$ cat config.mk
export PLATFORM = ihp-sg13g2
export DESIGN_NAME = fixed_integer_mdv_sequencer_flat
export DESIGN_NICKNAME = d
export VERILOG_FILES = /design/src/rtl/fixed_integer_mdv_sequencer_pkg.sv /design/src/rtl/fixed_integer_mdv_sequencer_if.sv /design/src/rtl/fixed_integer_mdv_sequencer_result_buffer.sv /design/src/rtl/fixed_integer_mdv_sequencer.sv /design/src/flat_wrapper.sv
export SDC_FILE = /design/constraint.sdc
export NUM_CORES = 1
export LEC_CHECK = 0
export BUFFER_PORTS_ARGS = -buffer_cell sg13g2_buf_2
export CAP_MARGIN = 20
export CORE_MARGIN = 22
export CORE_UTILIZATION = 52
export CTS_BUF_LIST = sg13g2_buf_8
export DETAILED_ROUTE_END_ITERATION = 10
export PLACE_DENSITY = 0.79
export SLEW_MARGIN = 15
export SYNTH_ARGS = -nofsm -noshare
export SYNTH_HDL_FRONTEND = slang
export SYNTH_SLANG_ARGS = --single-unit
$ cat constraint.sdc
create_clock -name clk -period 1.15 [get_ports clk]
set_input_delay 0.115 -clock clk [delete_from_list [all_inputs] [get_ports clk]]
set_output_delay 0.115 -clock clk [all_outputs]
set_load 0.03 [all_outputs]
$ cat src/rtl/fixed_integer_mdv_sequencer_pkg.sv
// mdv_pkg: sequencer state encoding and size helpers shared by the MDV sequencer files
package mdv_pkg;
  typedef enum logic [2:0] {IDLE, LOAD, READY, FEED, WAIT, CAPT, DRAIN} state_t;
  function automatic int beats(input int width, input int mults);
    return width / mults;
  endfunction
  function automatic int nload(input int height, input int width, input int mults);
    return height * beats(width, mults);
  endfunction
endpackage

$ cat src/rtl/fixed_integer_mdv_sequencer_if.sv
// fixed_integer_mdv_sequencer_if: valid/ready stream with a last marker
interface fixed_integer_mdv_sequencer_if #(parameter int W = 16);
  logic valid;
  logic ready;
  logic last;
  logic [W-1:0] data;
  modport master(output valid, data, last, input ready);
  modport slave(input valid, data, last, output ready);
endinterface

$ cat src/rtl/fixed_integer_mdv_sequencer_result_buffer.sv
// mdv_result_buffer: HEIGHT-deep result store, filled by write index and replayed over valid/ready
module mdv_result_buffer
  import mdv_pkg::*;
#(
  parameter int BITS   = 16,
  parameter int HEIGHT = 10
) (
  input  logic            clk,
  input  logic            rst,
  input  logic            wr_en,
  input  logic [BITS-1:0] wr_data,
  output logic            wr_last,
  input  logic            rd_en,
  fixed_integer_mdv_sequencer_if.master m
);
  localparam int IW = $clog2(HEIGHT + 1);
  logic [BITS-1:0] mem [HEIGHT];
  logic [IW-1:0] wr_idx, rd_idx;
  assign wr_last = wr_idx == IW'(HEIGHT - 1);
  assign m.valid = rd_en;
  assign m.last  = rd_en && rd_idx == IW'(HEIGHT - 1);
  assign m.data  = rd_en ? mem[rd_idx] : '0;
  always_ff @(posedge clk or posedge rst)
    if (rst) begin
      wr_idx <= '0;
      rd_idx <= '0;
    end else begin
      if (wr_en) wr_idx <= wr_last ? '0 : wr_idx + IW'(1);
      if (m.valid && m.ready) rd_idx <= m.last ? '0 : rd_idx + IW'(1);
    end
  always_ff @(posedge clk)
    if (wr_en) mem[wr_idx] <= wr_data;
endmodule

$ cat src/rtl/fixed_integer_mdv_sequencer.sv
// fixed_integer_mdv_sequencer: loads MDV weights from RAM, feeds one vector at a time, replays results
module fixed_integer_mdv_sequencer
  import mdv_pkg::*;
#(
  parameter int BITS    = 16,
  parameter int WIDTH   = 40,
  parameter int HEIGHT  = 10,
  parameter int MULTS   = 2,
  parameter int TIMEOUT = 255,
  localparam int BEATS  = beats(WIDTH, MULTS),
  localparam int NLOAD  = nload(HEIGHT, WIDTH, MULTS),
  localparam int AW     = $clog2(NLOAD)
) (
  input  logic                        clk,
  input  logic                        rst,
  input  logic                        start_load,
  output logic                        load_done,
  output logic                        busy,
  output logic                        w_rd_en,
  output logic [AW-1:0]               w_addr,
  input  logic [MULTS-1:0][BITS-1:0]  w_data,
  fixed_integer_mdv_sequencer_if.slave  s,
  fixed_integer_mdv_sequencer_if.master m,
  output logic                        dp_load_matrix,
  output logic [MULTS-1:0][BITS-1:0]  dp_matrix_a_in,
  output logic                        dp_in_valid,
  output logic [MULTS-1:0][BITS-1:0]  dp_vector_b,
  input  logic                        dp_out_valid,
  input  logic [BITS-1:0]             dp_c,
  output logic                        err_timeout
);
  localparam int LW = $clog2(NLOAD + 1);
  localparam int BW = $clog2(BEATS + 1);
  localparam int TW = $clog2(TIMEOUT + 1);
  state_t state, nxt;
  logic [LW-1:0] ld_cnt;
  logic [BW-1:0] beat;
  logic [TW-1:0] tmr;
  logic loaded, accept, ld_end, feed_end, tmo, wr_en, wr_last;
  assign accept   = start_load && (state == IDLE || state == READY);
  // LOAD lingers one cycle past the last read so the delayed load strobe finishes before READY
  assign w_rd_en  = state == LOAD && ld_cnt < LW'(NLOAD);
  assign ld_end   = state == LOAD && ld_cnt == LW'(NLOAD);
  assign w_addr   = w_rd_en ? ld_cnt[AW-1:0] : '0;
  assign busy     = !(state == IDLE || state == READY);
  assign s.ready  = state == FEED;
  assign dp_in_valid    = s.valid && s.ready;
  assign dp_vector_b    = dp_in_valid ? s.data : '0;
  assign dp_matrix_a_in = dp_load_matrix ? w_data : '0;
  assign feed_end = dp_in_valid && beat == BW'(BEATS - 1);
  assign tmo      = state == WAIT && !dp_out_valid && tmr == TW'(TIMEOUT - 1);
  assign wr_en    = dp_out_valid && (state == WAIT || state == CAPT);
  always_comb begin
    nxt = state;
    case (state)
      IDLE:    nxt = accept ? LOAD : IDLE;
      LOAD:    nxt = ld_end ? READY : LOAD;
      READY:   nxt = accept ? LOAD : (s.valid && loaded) ? FEED : READY;
      FEED:    nxt = feed_end ? WAIT : FEED;
      WAIT:    nxt = wr_en ? (wr_last ? DRAIN : CAPT) : tmo ? READY : WAIT;
      CAPT:    nxt = (wr_en && wr_last) ? DRAIN : CAPT;
      DRAIN:   nxt = (m.valid && m.ready && m.last) ? READY : DRAIN;
      default: nxt = IDLE;
    endcase
  end
  always_ff @(posedge clk or posedge rst)
    if (rst) begin
      state          <= IDLE;
      ld_cnt         <= '0;
      beat           <= '0;
      tmr            <= '0;
      loaded         <= 1'b0;
      load_done      <= 1'b0;
      dp_load_matrix <= 1'b0;
      err_timeout    <= 1'b0;
    end else begin
      state          <= nxt;
      ld_cnt         <= state == LOAD ? ld_cnt + LW'(1) : '0;
      beat           <= dp_in_valid ? (feed_end ? '0 : beat + BW'(1)) : beat;
      tmr            <= state == WAIT ? tmr + TW'(1) : '0;
      loaded         <= loaded || ld_end;
      load_done      <= ld_end;
      dp_load_matrix <= w_rd_en;
      err_timeout    <= accept ? 1'b0 : (err_timeout || tmo);
    end
  mdv_result_buffer #(.BITS(BITS), .HEIGHT(HEIGHT)) u_buf (
    .clk(clk), .rst(rst), .wr_en(wr_en), .wr_data(dp_c), .wr_last(wr_last),
    .rd_en(state == DRAIN), .m(m)
  );
  // MDV only produces results after a full vector, so anything else is an integration error
  a_stray_result: assert property (@(posedge clk) disable iff (rst)
    dp_out_valid |-> state inside {WAIT, CAPT});
endmodule
$ cat src/flat_wrapper.sv
// flat-port wrapper written by rule: the top's interface ports become plain ports
module fixed_integer_mdv_sequencer_flat import mdv_pkg::*;
#(
  parameter int BITS    = 16,
  parameter int WIDTH   = 40,
  parameter int HEIGHT  = 10,
  parameter int MULTS   = 2,
  parameter int TIMEOUT = 255,
  localparam int BEATS  = beats(WIDTH, MULTS),
  localparam int NLOAD  = nload(HEIGHT, WIDTH, MULTS),
  localparam int AW     = $clog2(NLOAD)
)
  (clk, rst, start_load, load_done, busy, w_rd_en, w_addr, w_data, dp_load_matrix, dp_matrix_a_in, dp_in_valid, dp_vector_b, dp_out_valid, dp_c, err_timeout, s_valid, s_data, s_last, s_ready, m_valid, m_data, m_last, m_ready);
  fixed_integer_mdv_sequencer_if s_i ();
  fixed_integer_mdv_sequencer_if m_i ();
  input  logic clk;
  input  logic rst;
  input  logic start_load;
  output logic load_done;
  output logic busy;
  output logic w_rd_en;
  output logic [AW-1:0] w_addr;
  input  logic [MULTS-1:0][BITS-1:0] w_data;
  output logic dp_load_matrix;
  output logic [MULTS-1:0][BITS-1:0] dp_matrix_a_in;
  output logic dp_in_valid;
  output logic [MULTS-1:0][BITS-1:0] dp_vector_b;
  input  logic dp_out_valid;
  input  logic [BITS-1:0] dp_c;
  output logic err_timeout;
  input wire logic [$bits(s_i.valid)-1:0] s_valid;
  input wire logic [$bits(s_i.data)-1:0] s_data;
  input wire logic [$bits(s_i.last)-1:0] s_last;
  output wire logic [$bits(s_i.ready)-1:0] s_ready;
  output wire logic [$bits(m_i.valid)-1:0] m_valid;
  output wire logic [$bits(m_i.data)-1:0] m_data;
  output wire logic [$bits(m_i.last)-1:0] m_last;
  input wire logic [$bits(m_i.ready)-1:0] m_ready;
  assign s_i.valid = s_valid;
  assign s_i.data = s_data;
  assign s_i.last = s_last;
  assign s_ready = s_i.ready;
  assign m_valid = m_i.valid;
  assign m_data = m_i.data;
  assign m_last = m_i.last;
  assign m_i.ready = m_ready;
  fixed_integer_mdv_sequencer #(.BITS(BITS), .WIDTH(WIDTH), .HEIGHT(HEIGHT), .MULTS(MULTS), .TIMEOUT(TIMEOUT)) u_core (.clk(clk), .rst(rst), .start_load(start_load), .load_done(load_done), .busy(busy), .w_rd_en(w_rd_en), .w_addr(w_addr), .w_data(w_data), .s(s_i), .m(m_i), .dp_load_matrix(dp_load_matrix), .dp_matrix_a_in(dp_matrix_a_in), .dp_in_valid(dp_in_valid), .dp_vector_b(dp_vector_b), .dp_out_valid(dp_out_valid), .dp_c(dp_c), .err_timeout(err_timeout));
endmodule
# [Word-level counts from Yosys, hierarchy flattened]
# Memories as Yosys holds them, arrays and structs flattened.
# Cells that the tools add are included.
# W data, S select, Z words.
[totals] regBits=36 ram_bits=160 out_inout_bits=97 mem_count=1
[mem_list] memory="u_core.u_buf.mem" depth=10 word_bits=16 rd=1 rd_clocked_by_memory_dff=0 wr=1 line="fixed_integer_mdv_sequencer_result_buffer.sv:17" rtl="logic [BITS-1:0] mem [HEIGHT];"
[op_classes] n_addsub=5 order_cmp=1 n_eq_ne=11 n_mux=23 reduce_logical=20
[ops] op="$mux W16" n=2
[ops] op="$mux W32" n=1
[ops] op="$mux W8" n=3
[ops] op="$pmux W3 S7" n=1
[ops] op="$add A8 B1 Y8 const B" n=2
[ops] op="$eq A8 B8 Y1 const B" n=2
[ops] op="$mux W3" n=5
[ops] op="$logic_and A1 B1 Y1" n=13
[ops] op="$eq A3 B3 Y1 const B" n=3
[ops] op="$add A4 B1 Y4 const B" n=2
[ops] op="$eq A4 B4 Y1 const B" n=2
[ops] op="$lt A8 B8 Y1 const B" n=1
[ops] op="$mux W4" n=2
[ops] op="$eq A3 B2 Y1 const B" n=2
[ops] op="$mux W2" n=3
[ops] op="$add A5 B1 Y5 const B" n=1
[ops] op="$eq A5 B5 Y1 const B" n=1
[ops] op="$mux W1" n=5
[ops] op="$mux W5" n=1
[ops] op="$logic_or A1 B1 Y1" n=4
[ops] op="$eq A3 B1 Y1 const B" n=1
[ops] op="$logic_not A3 Y1" n=1
[ops] op="$logic_not A1 Y1" n=2

# [Logic depth before layout (Yosys ltp)]
# Gate-level depths: netlist of run 1.
[depth] word_depth=6 ltp_mapped=7 depth_no_buf=4

# [By module]
# From an unflattened synthesis of run 1, not the netlist that was laid out.
[unflattened] hier_cells=852 area_unflattened_um2=18151.1
[by_module_without_submodules] module="mdv_result_buffer" n_inst=1 cells_each=636 area_per_inst_um2=14990.6 seq_area_each_um2=8230.1
[by_module_without_submodules] module="fixed_integer_mdv_sequencer" n_inst=1 cells_each=216 area_per_inst_um2=3160.6 seq_area_each_um2=1371.7

# [Worst setup path after synthesis of run 1]
# OpenSTA, ideal clock, no wires.
[synth_path] path_kind="register to output" from="register u_core.u_buf.rd_idx[0]" to="output port m_last" arrival_time_ps=1164 required_ps=1035 path_slack_ps=-129 path_stages_with_launch=6 path_cell_list="dfrbpq_1 > buf_2 > buf_2 > buf_2 > nand2b_1 > nor4_1"
[synth_between] elab_chain_cells=2
[synth_lines] element="from (decl)" line="fixed_integer_mdv_sequencer_result_buffer.sv:18" rtl="logic [IW-1:0] wr_idx, rd_idx;"
[synth_lines] element="from (signal assigned)" line="fixed_integer_mdv_sequencer_result_buffer.sv:29" rtl="if (m.valid && m.ready) rd_idx <= m.last ? '0 : rd_idx + IW'(1);"
[synth_lines] element="$eq A4 B4 Y1" line="fixed_integer_mdv_sequencer_result_buffer.sv:21" rtl="assign m.last = rd_en && rd_idx == IW'(HEIGHT - 1);"
[synth_lines] element="$logic_and A1 B1 Y1" line="fixed_integer_mdv_sequencer_result_buffer.sv:21"
[synth_lines] element="to (decl)" line="flat_wrapper.sv:37" rtl="output wire logic [$bits(m_i.last)-1:0] m_last;"
# Every way passes these cells.

# [Worst setup path after layout of run 1]
[layout_path] from="register u_core.u_buf.rd_idx[0]" to="output port m_data[4]"
[layout_between] elab_chain_cells=2
[layout_lines] element="$mem_v2 Z10 W16"
[layout_lines] element="$mux W16" line="fixed_integer_mdv_sequencer_result_buffer.sv:22" rtl="assign m.data = rd_en ? mem[rd_idx] : '0;"
[layout_lines] element="to (decl)" line="flat_wrapper.sv:36" rtl="output wire logic [$bits(m_i.data)-1:0] m_data;"
# Every way passes these cells.

==> qor.csv, run 1 <==
stage,metric,value,unit
timing,hold_worst_slack,0.0340,ns
floorplan,die_area,52400,µm²
clocking,clockBufferDepth,3,
critical_path,cp_data_required_time,1.03,ns
finish,fillerInstances,1256,
critical_path,cp_max_fo,7,
timing,report.final.slew_viol_count,0,
finish,syn2layout_area_growth,36.0,%
clocking,cts_tree,done,
global_routing,global_route.overflow_total,0,
finish,mostFrequentLayoutCell,sg13g2_dfrbpq_1,
finish,final_cell_area,24200,µm²
timing,period_share,126,%
global_routing,grt_pass1_wl,51200,µm
critical_path,r2r-start,u_core.state[1],
critical_path,cp-end-kind,output port,
timing,worst-slew-pin-transition,0.223,ns
timing,setup_viol_count_final,202,
pwr,power_density_relative_to_cell_area,757,nW/µm²
placed_design,placed_cells,1128,
synthesis,synth_sequential_area_ratio,53.9,%
timing,fin_crit,1.44,ns
critical_path,worstSetupPathType,reg -> out,
floorplan,die_y,229,µm
pwr,design_power_total,18.3,mW
placed_design,placedInstanceArea,20800,µm²
critical_path,worst_r2r_endpoint,u_core.u_buf.mem[8][13],
floorplan,floorplan.rows,48,
timing,report.final.hold_viol_count,0,
critical_path,arrival,1.33,ns
hold_path,timing.hold.worst.start,dp_c[11],
clocking,cts-root-buf,sg13g2_buf_8,
routing,final_antenna_net_count,0,
clocking,insertion_delay,0.31,ns
critical_path,regToRegSetupSlack,-0.19,ns
placed_design,io_buffer_count,150,
synthesis,ys_warn_count,1,
floorplan,tap_cells,0,
clocking,htreeDepth,5,
finish,num_antenna_cells,0,
clocking,cts_inserted_buffers,49,
synthesis,postSynthAreaPerCell,22.9,µm²
timing,fin_skew,0.00575,ns
finish,drive_gt1_share,27.8,%
clocking,cts_sinks,196,
synthesis,yosys.cell_types.count,34,
critical_path,timing.critical_path.depth,7,
synthesis,yosys_register_bits,196,
finish,final_util,72.2,%
floorplan,core_footprint,33500,µm²
floorplan,design.portCount,168,
global_routing,grt_use_total,8.57,%
timing,setup_slack,-0.293,ns
flow_run,maxCapViolCount,0,
routing,vias,6966,
status,outcome,"finished, violations left",
finish,nets,1306,
timing,maximum_achievable_frequency,693,MHz
pwr,leakagePower,833,nW
critical_path,crit_family,buffers and inverters,
critical_path,timing.critical_path.from_type,register,
timing,fanout_violations,1,
hold_path,min-delay-path-class,in -> reg,
placed_design,gpl.final_weighted_congestion,0.609,
routing,drtPass1Iterations,4,
status,failed_checks,"fanout limit, setup timing",
finish,layout_common_cells,"sg13g2_dfrbpq_1 (192), sg13g2_mux2_1 (178), sg13g2_tiehi (160)",
critical_path,cell_breakdown_of_the_critical_path,buf_16 -> buf_1 -> mux4_1 -> nand2b_1 -> o21ai_1 -> nor2_2 -> buf_8,
critical_path,timing.critical_path.from,u_core.u_buf.rd_idx[0],
critical_path,critical_path_buf_inv_count,3,
floorplan,die_w,229,µm
finish,final_cells,1238,
synthesis,postSynthCellCount,777,
global_routing,number_of_antenna_violations_at_the_first_check_in_global_routing,0,
synthesis,netlist_area,17800,µm²
routing,avgViaCountPerCell,5.63,
timing,final.setup.tns,-23.75,ns
placed_design,place.detailed.hpwl,25300,µm
placed_design,placement.setup.worst_slack,-0.125,ns
critical_path,worst_path_largest_cell_delay,0.23,ns
pwr,power.ir.vdd_worst,13000,µV
routing,drt_iter0_drc,355,
clocking,clk_pin_slew,0.03,ns
synthesis,synth-main-ff-cell,sg13g2_dfrbpq_1,
timing,remaining_max_slew_budget_at_the_tightest_pin,91.1,%
timing,grt_setup_unrepaired,yes,
global_routing,first_global_vias,7163,
global_routing,pin_count_of_the_biggest_net_entering_global_routing,17,
critical_path,reg2regPathDepth,9,
routing,wirelength,36300,µm
critical_path,library_cell_contributing_the_largest_single_delay_on_the_critical_path,sg13g2_mux4_1,
floorplan,starting_utilization_of_the_core_area,53.1,%
routing,drt_drc_violations_left,0,
critical_path,endpoint,m_data[4],
routing,wl_per_cell,29.3,µm
-- kinds of logic (layout without fill, tap and decap cells) --
kind of cell | count (synthesis) | in the layout | share of synthesized area [%]
other cells | 2 | 176 | 0.0815
flops | 196 | 196 | 53.9
mux | 210 | 210 | 25.0
buf+inv | 104 | 391 | 6.99
compound gates | 47 | 47 | 2.47
xor+xnor | 21 | 21 | 1.71
simple gates | 197 | 197 | 9.81
-- how the worst min path moves through the flow --
stage | to | cells after the start
after CTS | u_core.u_buf.mem[9][8] | 2
final | u_core.u_buf.mem[9][11] | 2
after floorplan | u_core.err_timeout | 1
after detailed placement | u_core.err_timeout | 2
after global routing | u_core.u_buf.mem[8][11] | 2
after global placement | u_core.err_timeout | 2
-- power by group --
| part | switching (mW) | total, mW | internal [mW] |
|---|---|---|---|
| logic | 1.45 | 3.10 | 1.65 |
| registers | 0.288 | 10.2 | 9.90 |
| clock network | 1.91 | 5.04 | 3.13 |
-- per-layer routing --
metal   routed length [µm]  track usage [%]  up-vias
Metal5                   0                0        -
Metal4                1010                0        0
Metal3               16100             13.7      152
Metal2               19200             21.5     3197
Metal1                   -                -     3617
-- synth_stat cells, types with 5 or more instances --
library cell       n  area share (%)
sg13g2_inv_1      14            0.43
sg13g2_buf_8       8             1.1
sg13g2_and2_1     57             2.9
sg13g2_buf_1      53             2.2
sg13g2_buf_2      19            0.97
sg13g2_buf_16      9             2.3
sg13g2_nor4_1      6            0.37
sg13g2_xor2_1      9            0.73
sg13g2_dfrbpq_1  196              54
sg13g2_nand3_1     7            0.36
sg13g2_mux2_1    178              18
sg13g2_nor2_1     53             2.2
sg13g2_nor3_1      5            0.25
sg13g2_mux4_1     32             6.9
sg13g2_xnor2_1    12            0.98
sg13g2_nand4_1     7            0.43
sg13g2_o21ai_1    39             2.0
sg13g2_nand2_1    15            0.61
sg13g2_nand2b_1   29             1.5
-- registers in the layout (all words and copies together), names as in the netlist --
register               flops
u_core.dp_load_matrix      1
u_core.tmr                 8
u_core.loaded              1
u_core.u_buf.mem         160
u_core.ld_cnt              8
u_core.err_timeout         1
u_core.beat                5
u_core.u_buf.wr_idx        4
u_core.load_done           1
u_core.state               3
u_core.u_buf.rd_idx        4
-- cell type report --
cell class	count	area, µm²	area share, %
clock buffer	49	1160	4.77
clock inverter	5	27.2	0.112
inverter	14	76.2	0.315
multi-input combinational	475	7100	29.3
sequential	196	9610	39.7
tie	176	1280	5.27
timing repair buffer	323	4970	20.5
-- timing repair --
| action | in CTS | in global routing |
|---|---|---|
| hold endpoints to repair | 21 | 4 |
| pin swaps | 35 | 20 |
| resized for setup | 125 | 80 |
| endpoints found under the setup margin | 136 | 228 |
| setup buffers | 23 | 26 |
| hold buffers | 13 | 3 |
(Power assumes the default switching activity.)
==> inputs of run 2 (changes only) <==
BUFFER_PORTS_ARGS = unset   (was -buffer_cell sg13g2_buf_2)
CORE_ASPECT_RATIO = 1.25   (was unset)
CORE_UTILIZATION = 55   (was 52)
DONT_BUFFER_PORTS = 1   (was unset)
PLACE_DENSITY = 0.77   (was 0.79)
==> qor.csv, run 2 (synthesis gave the netlist of run 1 again) <==
stage,metric,value,unit,change
status,outcome,"finished, violations left",,
status,failed_checks,"fanout limit, setup timing",,
pwr,power.ir.vdd_worst,8210,µV,-37%
global_routing,grt_use_total,8.58,%,+0.013 points
routing,final_antenna_net_count,0,,unchanged
placed_design,io_buffer_count,0,,-100%
timing,setup_viol_count_final,204,,+0.99%
placed_design,placed_cells,965,,-14%
critical_path,library_cell_contributing_the_largest_single_delay_on_the_critical_path,sg13g2_mux4_1,,
floorplan,starting_utilization_of_the_core_area,55.3,%,+2.2 points
global_routing,grt_use_metal4,0,%,unchanged
finish,nets,1152,,-12%
global_routing,globalRoutemetal3Util,13.0,%,-0.65 points
routing,vias,6353,,-8.8%
hold_path,timing.hold.worst.start,s_valid,,
timing,report.final.hold_viol_count,0,,unchanged
timing,fin_skew,0.00928,ns,+0.00353 ns
routing,wl_per_cell,31.4,µm,+7.3%
clocking,cts_sinks,196,,unchanged
floorplan,die_y,245,µm,+7.0%
critical_path,worstSetupPathType,reg -> out,,
critical_path,cp-end-kind,output port,,
finish,drive_gt1_share,21.0,%,-6.8 points
pwr,power_density_relative_to_cell_area,803,nW/µm²,+6.0%
critical_path,cell_breakdown_of_the_critical_path,buf_16 -> buf_16 -> mux4_1 -> nand2b_1 -> o21ai_1 -> nor2_2 -> buf_8,,
timing,maximum_achievable_frequency,711,MHz,+2.7%
critical_path,reg2regPathDepth,7,,-2
routing,drt_drc_violations_left,0,,unchanged
routing,routed-wl-metal4,682,µm,-32%
placed_design,gpl.final_weighted_congestion,0.604,,-0.74%
critical_path,regToRegSetupSlack,-0.12,ns,+0.07 ns
placed_design,place.detailed.hpwl,23700,µm,-6.6%
finish,registers.top_by_ff_count,u_core.u_buf.mem,,
timing,period_share,122,%,-3.3 points
global_routing,global_route.overflow_total,0,,unchanged
routing,avgViaCountPerCell,5.86,,+4.2%
clocking,insertion_delay,0.31,ns,about the same
global_routing,pin_count_of_the_biggest_net_entering_global_routing,17,,unchanged
floorplan,die_area,50200,µm²,-4.2%
finish,num_antenna_cells,0,,unchanged
flow_run,maxCapViolCount,0,,unchanged
critical_path,worst_r2r_endpoint,u_core.u_buf.mem[9][5],,
finish,reg.largest.list,"u_core.u_buf.mem: 160 flops, u_core.ld_cnt: 8 flops, u_core.tmr: 8 flops",,
critical_path,cp_data_required_time,1.03,ns,about the same
routing,routedLengthmetal2,19400,µm,+1.0%
critical_path,r2r-start,u_core.state[2],,
routing,wirelength,34100,µm,-6.0%
timing,worst-slew-pin-transition,0.259,ns,+0.0367 ns
global_routing,grtUsagemetal2,22.3,%,+0.80 points
hold_path,min-delay-path-class,in -> reg,,
timing,setup_slack,-0.256,ns,+0.0375 ns
clocking,htreeDepth,5,,unchanged
clocking,cts_inserted_buffers,49,,unchanged
finish,fillerInstances,1300,,+3.5%
timing,grt_setup_unrepaired,yes,,
placed_design,placement.setup.worst_slack,-0.0715,ns,+0.0536 ns
clocking,clockBufferDepth,3,,unchanged
critical_path,timing.critical_path.from_type,register,,
pwr,leakagePower,816,nW,-2.0%
critical_path,cp_max_fo,8,,+1
critical_path,arrival,1.29,ns,-0.04 ns
timing,fin_crit,1.41,ns,-0.0375 ns
timing,fanout_violations,1,,unchanged
finish,syn2layout_area_growth,26.5,%,
floorplan,die_w,205,µm,-11%
floorplan,core_footprint,32200,µm²,-3.9%
timing,final.setup.tns,-16.41,ns,+7.34 ns
hold_path,timing.hold.worst_endpoint,u_core.state[2],,
global_routing,grt_pass1_wl,49500,µm,-3.4%
finish,mostFrequentLayoutCell,sg13g2_dfrbpq_1,,
critical_path,worst_path_largest_cell_delay,0.24,ns,about the same
critical_path,crit_path_frequent_cell,sg13g2_buf_16,,
routing,drt_iter0_drc,287,,-19%
routing,drtPass1Iterations,4,,unchanged
timing,remaining_max_slew_budget_at_the_tightest_pin,89.7,%,-1.5 points
global_routing,global_route.peak_usage_layer,Metal2,,
critical_path,critical_path_buf_inv_count,3,,unchanged
critical_path,crit_family,buffers and inverters,,
clocking,cts_tree,done,,
timing,report.final.slew_viol_count,0,,unchanged
routing,metal3_length,14000,µm,-13%
floorplan,tap_cells,0,,unchanged
clocking,cts-root-buf,sg13g2_buf_8,,
floorplan,design.portCount,168,,unchanged
finish,final_cells,1084,,-12%
finish,layout_common_cells,"sg13g2_dfrbpq_1 (190), sg13g2_mux2_1 (178), sg13g2_tiehi (160)",,
floorplan,floorplan.rows,53,,+10%
finish,largest_register_ff_count,160,,unchanged
hold_path,holdPathStages,4,,+2
clocking,clk_pin_slew,0.03,ns,about the same
global_routing,number_of_antenna_violations_at_the_first_check_in_global_routing,0,,unchanged
global_routing,first_global_vias,6646,,-7.2%
[run 2: power breakdown]
group	switching (mW)	total (mW)	internal, mW
logic	1.33	2.86	1.53
registers	0.279	10.2	9.91
clock network	1.89	5.03	3.13
[run 2: routing by layer]
| layer | up-vias | part of all wire, % |
|---|---|---|
| Metal5 | - | 0 |
| Metal4 | 0 | 2.0 |
| Metal3 | 113 | 41 |
| Metal2 | 2933 | 57 |
| Metal1 | 3307 | - |
[run 2: tightest hold or removal path, stage by stage]
cell	delay, ns
sg13g2_nand4_1	0.04
sg13g2_nor3_1	0.05
sg13g2_nand2_1	0.04
sg13g2_o21ai_1	0.04
[run 2: what timing repair did]
item,4_1_cts,5_1_grt
setup buffers,18,17
setup endpoints to repair,163,216
endpoints found under the hold margin,163,0
hold buffers,18,0
pin swaps,46,24
gates resized for setup,125,44
[run 2: metrics by stage]
stage	power [mW]	util [%]	hold WS, ns	area [µm²]
5_1_grt	18.6	69.9	0.0168	22500
3_3_place_gp	12.5	60.2	0.190	19400
3_5_place_dp	12.5	60.2	0.199	19400
4_1_cts	17.9	67.8	0.00768	21800
6_report	18.1	69.9	0.0312	22500
2_1_floorplan	12.1	-	0.184	19100
[run 2: area by class of cell]
type | instances | area [µm²] | share of cell area [%]
Sequential cell | 196 | 9610 | 42.7
Multi-Input combinational cell | 475 | 7120 | 31.6
Timing Repair Buffer | 169 | 3230 | 14.3
Tie cell | 176 | 1280 | 5.67
Clock buffer | 49 | 1160 | 5.13
Inverter | 14 | 94.3 | 0.419
Clock inverter | 5 | 27.2 | 0.121
[run 2: worst max-delay path by stage]
stage	slack, ns	start	cells after the start	end
final	-0.26	u_core.u_buf.rd_idx[0]	7	m_data[9]
after global routing	-0.33	u_core.u_buf.rd_idx[0]	7	m_data[9]
after CTS	-0.25	u_core.u_buf.rd_idx[0]	7	m_data[9]
after detailed placement	-0.07	u_core.state[2]	5	u_core.u_buf.mem[9][3]
after global placement	-0.06	u_core.state[2]	5	u_core.u_buf.mem[9][0]
after floorplan	-0.02	u_core.state[2]	7	u_core.u_buf.mem[6][10]
==> inputs of run 3 (changes only) <==
CORE_UTILIZATION = 35   (was 55)
PLACE_DENSITY = unset   (was 0.77)
RECOVER_POWER = 100   (was unset)
clock period = 1.3 ns   (was 1.15 ns; I/O delays follow)
==> qor.csv, run 3 (synthesis gave the netlist of run 1 again) <==
stage,metric,value,unit,change
status,failed_checks,"fanout limit, setup timing",,
clocking,clk_pin_slew,0.03,ns,about the same
routing,drt_iter0_drc,244,,-15%
finish,largest_register_ff_count,160,,unchanged
pwr,power.share.sequential,56.9,%,+0.5 points
finish,syn2layout_area_growth,21.7,%,
timing,final.setup.tns,-3.99,ns,+12.42 ns
clocking,htreeDepth,5,,unchanged
clocking,cts_tree,done,,
timing,fanout_violations,1,,unchanged
pwr,power_density_relative_to_cell_area,730,nW/µm²,-9.1%
finish,layout_common_cells,"sg13g2_dfrbpq_1 (194), sg13g2_mux2_1 (178), sg13g2_tiehi (160)",,
global_routing,first_global_vias,6491,,-2.3%
critical_path,cp_data_required_time,1.17,ns,+0.14 ns
placed_design,io_buffer_count,0,,unchanged
routing,avgViaCountPerCell,5.69,,-2.9%
critical_path,worst_r2r_endpoint,u_core.u_buf.mem[7][6],,
clocking,insertion_delay,0.31,ns,about the same
critical_path,arrival,1.33,ns,+0.04 ns
timing,worst-slew-pin-transition,0.231,ns,-0.0280 ns
critical_path,cp-end-kind,output port,,
pwr,leakagePower,1940,nW,+140%
flow_run,maxCapViolCount,0,,unchanged
pwr,switchingPower,3.07,mW,-13%
floorplan,die_y,296,µm,+21%
timing,maximum_achievable_frequency,684,MHz,
routing,vias,6133,,-3.5%
finish,mostFrequentLayoutCell,sg13g2_dfrbpq_1,,
finish,final_cells,1078,,-0.55%
timing,hold_worst_slack,0.0714,ns,+0.0402 ns
routing,wirelength,33700,µm,-1.1%
placed_design,placement.setup.worst_slack,-0.0837,ns,-0.0123 ns
finish,fillerInstances,2897,,+120%
timing,fin_crit,1.46,ns,
timing,setup_viol_count_final,59,,-71%
floorplan,starting_utilization_of_the_core_area,35.4,%,-20 points
hold_path,timing.hold.worst.start,dp_out_valid,,
routing,drt_drc_violations_left,0,,unchanged
timing,report.final.slew_viol_count,0,,unchanged
timing,remaining_max_slew_budget_at_the_tightest_pin,90.8,%,+1.1 points
global_routing,grt_pass1_wl,48900,µm,-1.1%
critical_path,r2r-start,u_core.state[2],,
routing,metal3_length,15300,µm,+9.0%
placed_design,placed_cells,967,,+0.21%
floorplan,design.portCount,168,,unchanged
routing,routed-wl-metal4,425,µm,-38%
placed_design,place.detailed.hpwl,24200,µm,+2.3%
timing,period_share,113,%,
floorplan,core_footprint,50300,µm²,+56%
pwr,power.ir.vdd_worst,11700,µV,+42%
pwr,design_power_total,15.8,mW,-13%
timing,grt_setup_unrepaired,yes,,
critical_path,regToRegSetupSlack,-0.04,ns,+0.08 ns
floorplan,tap_cells,0,,unchanged
global_routing,pin_count_of_the_biggest_net_entering_global_routing,17,,unchanged
hold_path,holdPathStages,3,,-1
pwr,power.share.combinational,14.8,%,-1.0 points
placed_design,gpl.final_weighted_congestion,0.613,,+1.4%
critical_path,cp_max_fo,8,,unchanged
global_routing,grt_use_total,5.89,%,-2.7 points
routing,routedLengthmetal2,18000,µm,-7.2%
finish,num_antenna_cells,0,,unchanged
pwr,p_clk_share,28.2,%,+0.4 points
timing,fin_skew,0.00497,ns,-0.00431 ns
hold_path,min-delay-path-class,in -> reg,,
floorplan,die_w,246,µm,+20%
global_routing,global_route.overflow_total,0,,unchanged
global_routing,number_of_antenna_violations_at_the_first_check_in_global_routing,0,,unchanged
clocking,cts_sinks,196,,unchanged
floorplan,die_area,72800,µm²,+45%
critical_path,reg2regPathDepth,7,,unchanged
clocking,clockBufferDepth,3,,unchanged
timing,setup_slack,-0.163,ns,+0.0932 ns
finish,reg.largest.list,"u_core.u_buf.mem: 160 flops, u_core.ld_cnt: 8 flops, u_core.tmr: 8 flops",,
pwr,intPower,12.7,mW,-13%
critical_path,worstSetupPathType,reg -> out,,
routing,final_antenna_net_count,0,,unchanged
clocking,cts-root-buf,sg13g2_buf_8,,
routing,wl_per_cell,31.2,µm,-0.58%
timing,report.final.hold_viol_count,0,,unchanged
hold_path,timing.hold.worst_endpoint,u_core.state[0],,
floorplan,floorplan.rows,66,,+25%
finish,registers.top_by_ff_count,u_core.u_buf.mem,,
clocking,cts_inserted_buffers,49,,unchanged
routing,drtPass1Iterations,4,,unchanged
critical_path,timing.critical_path.from_type,register,,
finish,nets,1147,,-0.43%
status,outcome,"finished, violations left",,
pwr,switching_share,19.4,%,about the same
finish,drive_gt1_share,17.2,%,-3.9 points
[run 3: cell types whose count changed in the layout (fill, tap and decap cells not counted), moves of 3 or more]
cell             change
sg13g2_and2_1        +7
sg13g2_buf_16       -16
sg13g2_dfrbpq_2      -4
sg13g2_dfrbpq_1      +4
sg13g2_buf_8         -9
sg13g2_and2_2        -7
sg13g2_buf_1        +17
sg13g2_buf_4         +3
[run 3: how the worst max path moves through the flow]
stage / cells past startpoint / from / endpoint / slack [ns]
final: 8 / u_core.u_buf.rd_idx[0] / m_data[4] / -0.16
after floorplan: 5 / u_core.u_buf.rd_idx[0] / m_last / 0.006
after CTS: 6 / u_core.u_buf.rd_idx[0] / m_data[11] / -0.21
after global placement: 5 / u_core.state[2] / u_core.u_buf.mem[9][0] / -0.09
after detailed placement: 5 / u_core.state[2] / u_core.u_buf.mem[9][0] / -0.08
after global routing: 8 / u_core.u_buf.rd_idx[0] / m_data[3] / -0.26
[run 3: power by group through the flow]
stage | Clock [mW] | Combinational [mW] | Sequential (mW)
after floorplan | 0 | 1.77 | 8.94
after global placement | 0 | 1.89 | 9.06
after detailed placement | 0 | 1.91 | 9.07
after CTS | 4.52 | 2.19 | 9.00
after global routing | 4.77 | 2.47 | 9.03
final | 4.46 | 2.34 | 9.00
[run 3: critical path: stages (launching register included)]
cell and delay [ns]:
sg13g2_dfrbpq_2 0.25, sg13g2_buf_2 0.11, sg13g2_buf_8 0.08, sg13g2_buf_16 0.08, sg13g2_buf_2 0.08, sg13g2_mux2_1 0.16
sg13g2_o21ai_1 0.11, sg13g2_nor2_2 0.07, sg13g2_buf_8 0.09
[run 3: stage by stage]
stage | instance area, µm² | util [%]
after floorplan | 19100 | -
after global placement | 19200 | 38.2
after detailed placement | 19200 | 38.2
after CTS | 21200 | 42.1
after global routing | 21700 | 43.1
final | 21700 | 43.1
[run 3: final cells by class]
class / count / area, µm² / share of cell area [%]
inverters: 14 / 78.0 / 0.360
multi-input cells: 475 / 7060 / 32.6
tie cells: 176 / 1280 / 5.90
repair buffers: 164 / 2460 / 11.3
flip-flops and latches: 196 / 9610 / 44.3
clock buffers: 49 / 1160 / 5.34
clock inverters: 4 / 21.8 / 0.101
[run 3: routing by layer]
metal	GRT usage (%)	part of all wire, %
Metal2	14.5	53
Metal3	9.59	45
Metal4	0	1.3
Metal5	0	0
[run 3: timing repair]
action,in CTS,in global routing
hold endpoints to repair,162,0
pin swaps,23,22
setup buffers,11,15
hold buffers,18,0
endpoints found under the setup margin,66,183
gates cloned,0,0
gates resized for setup,80,44
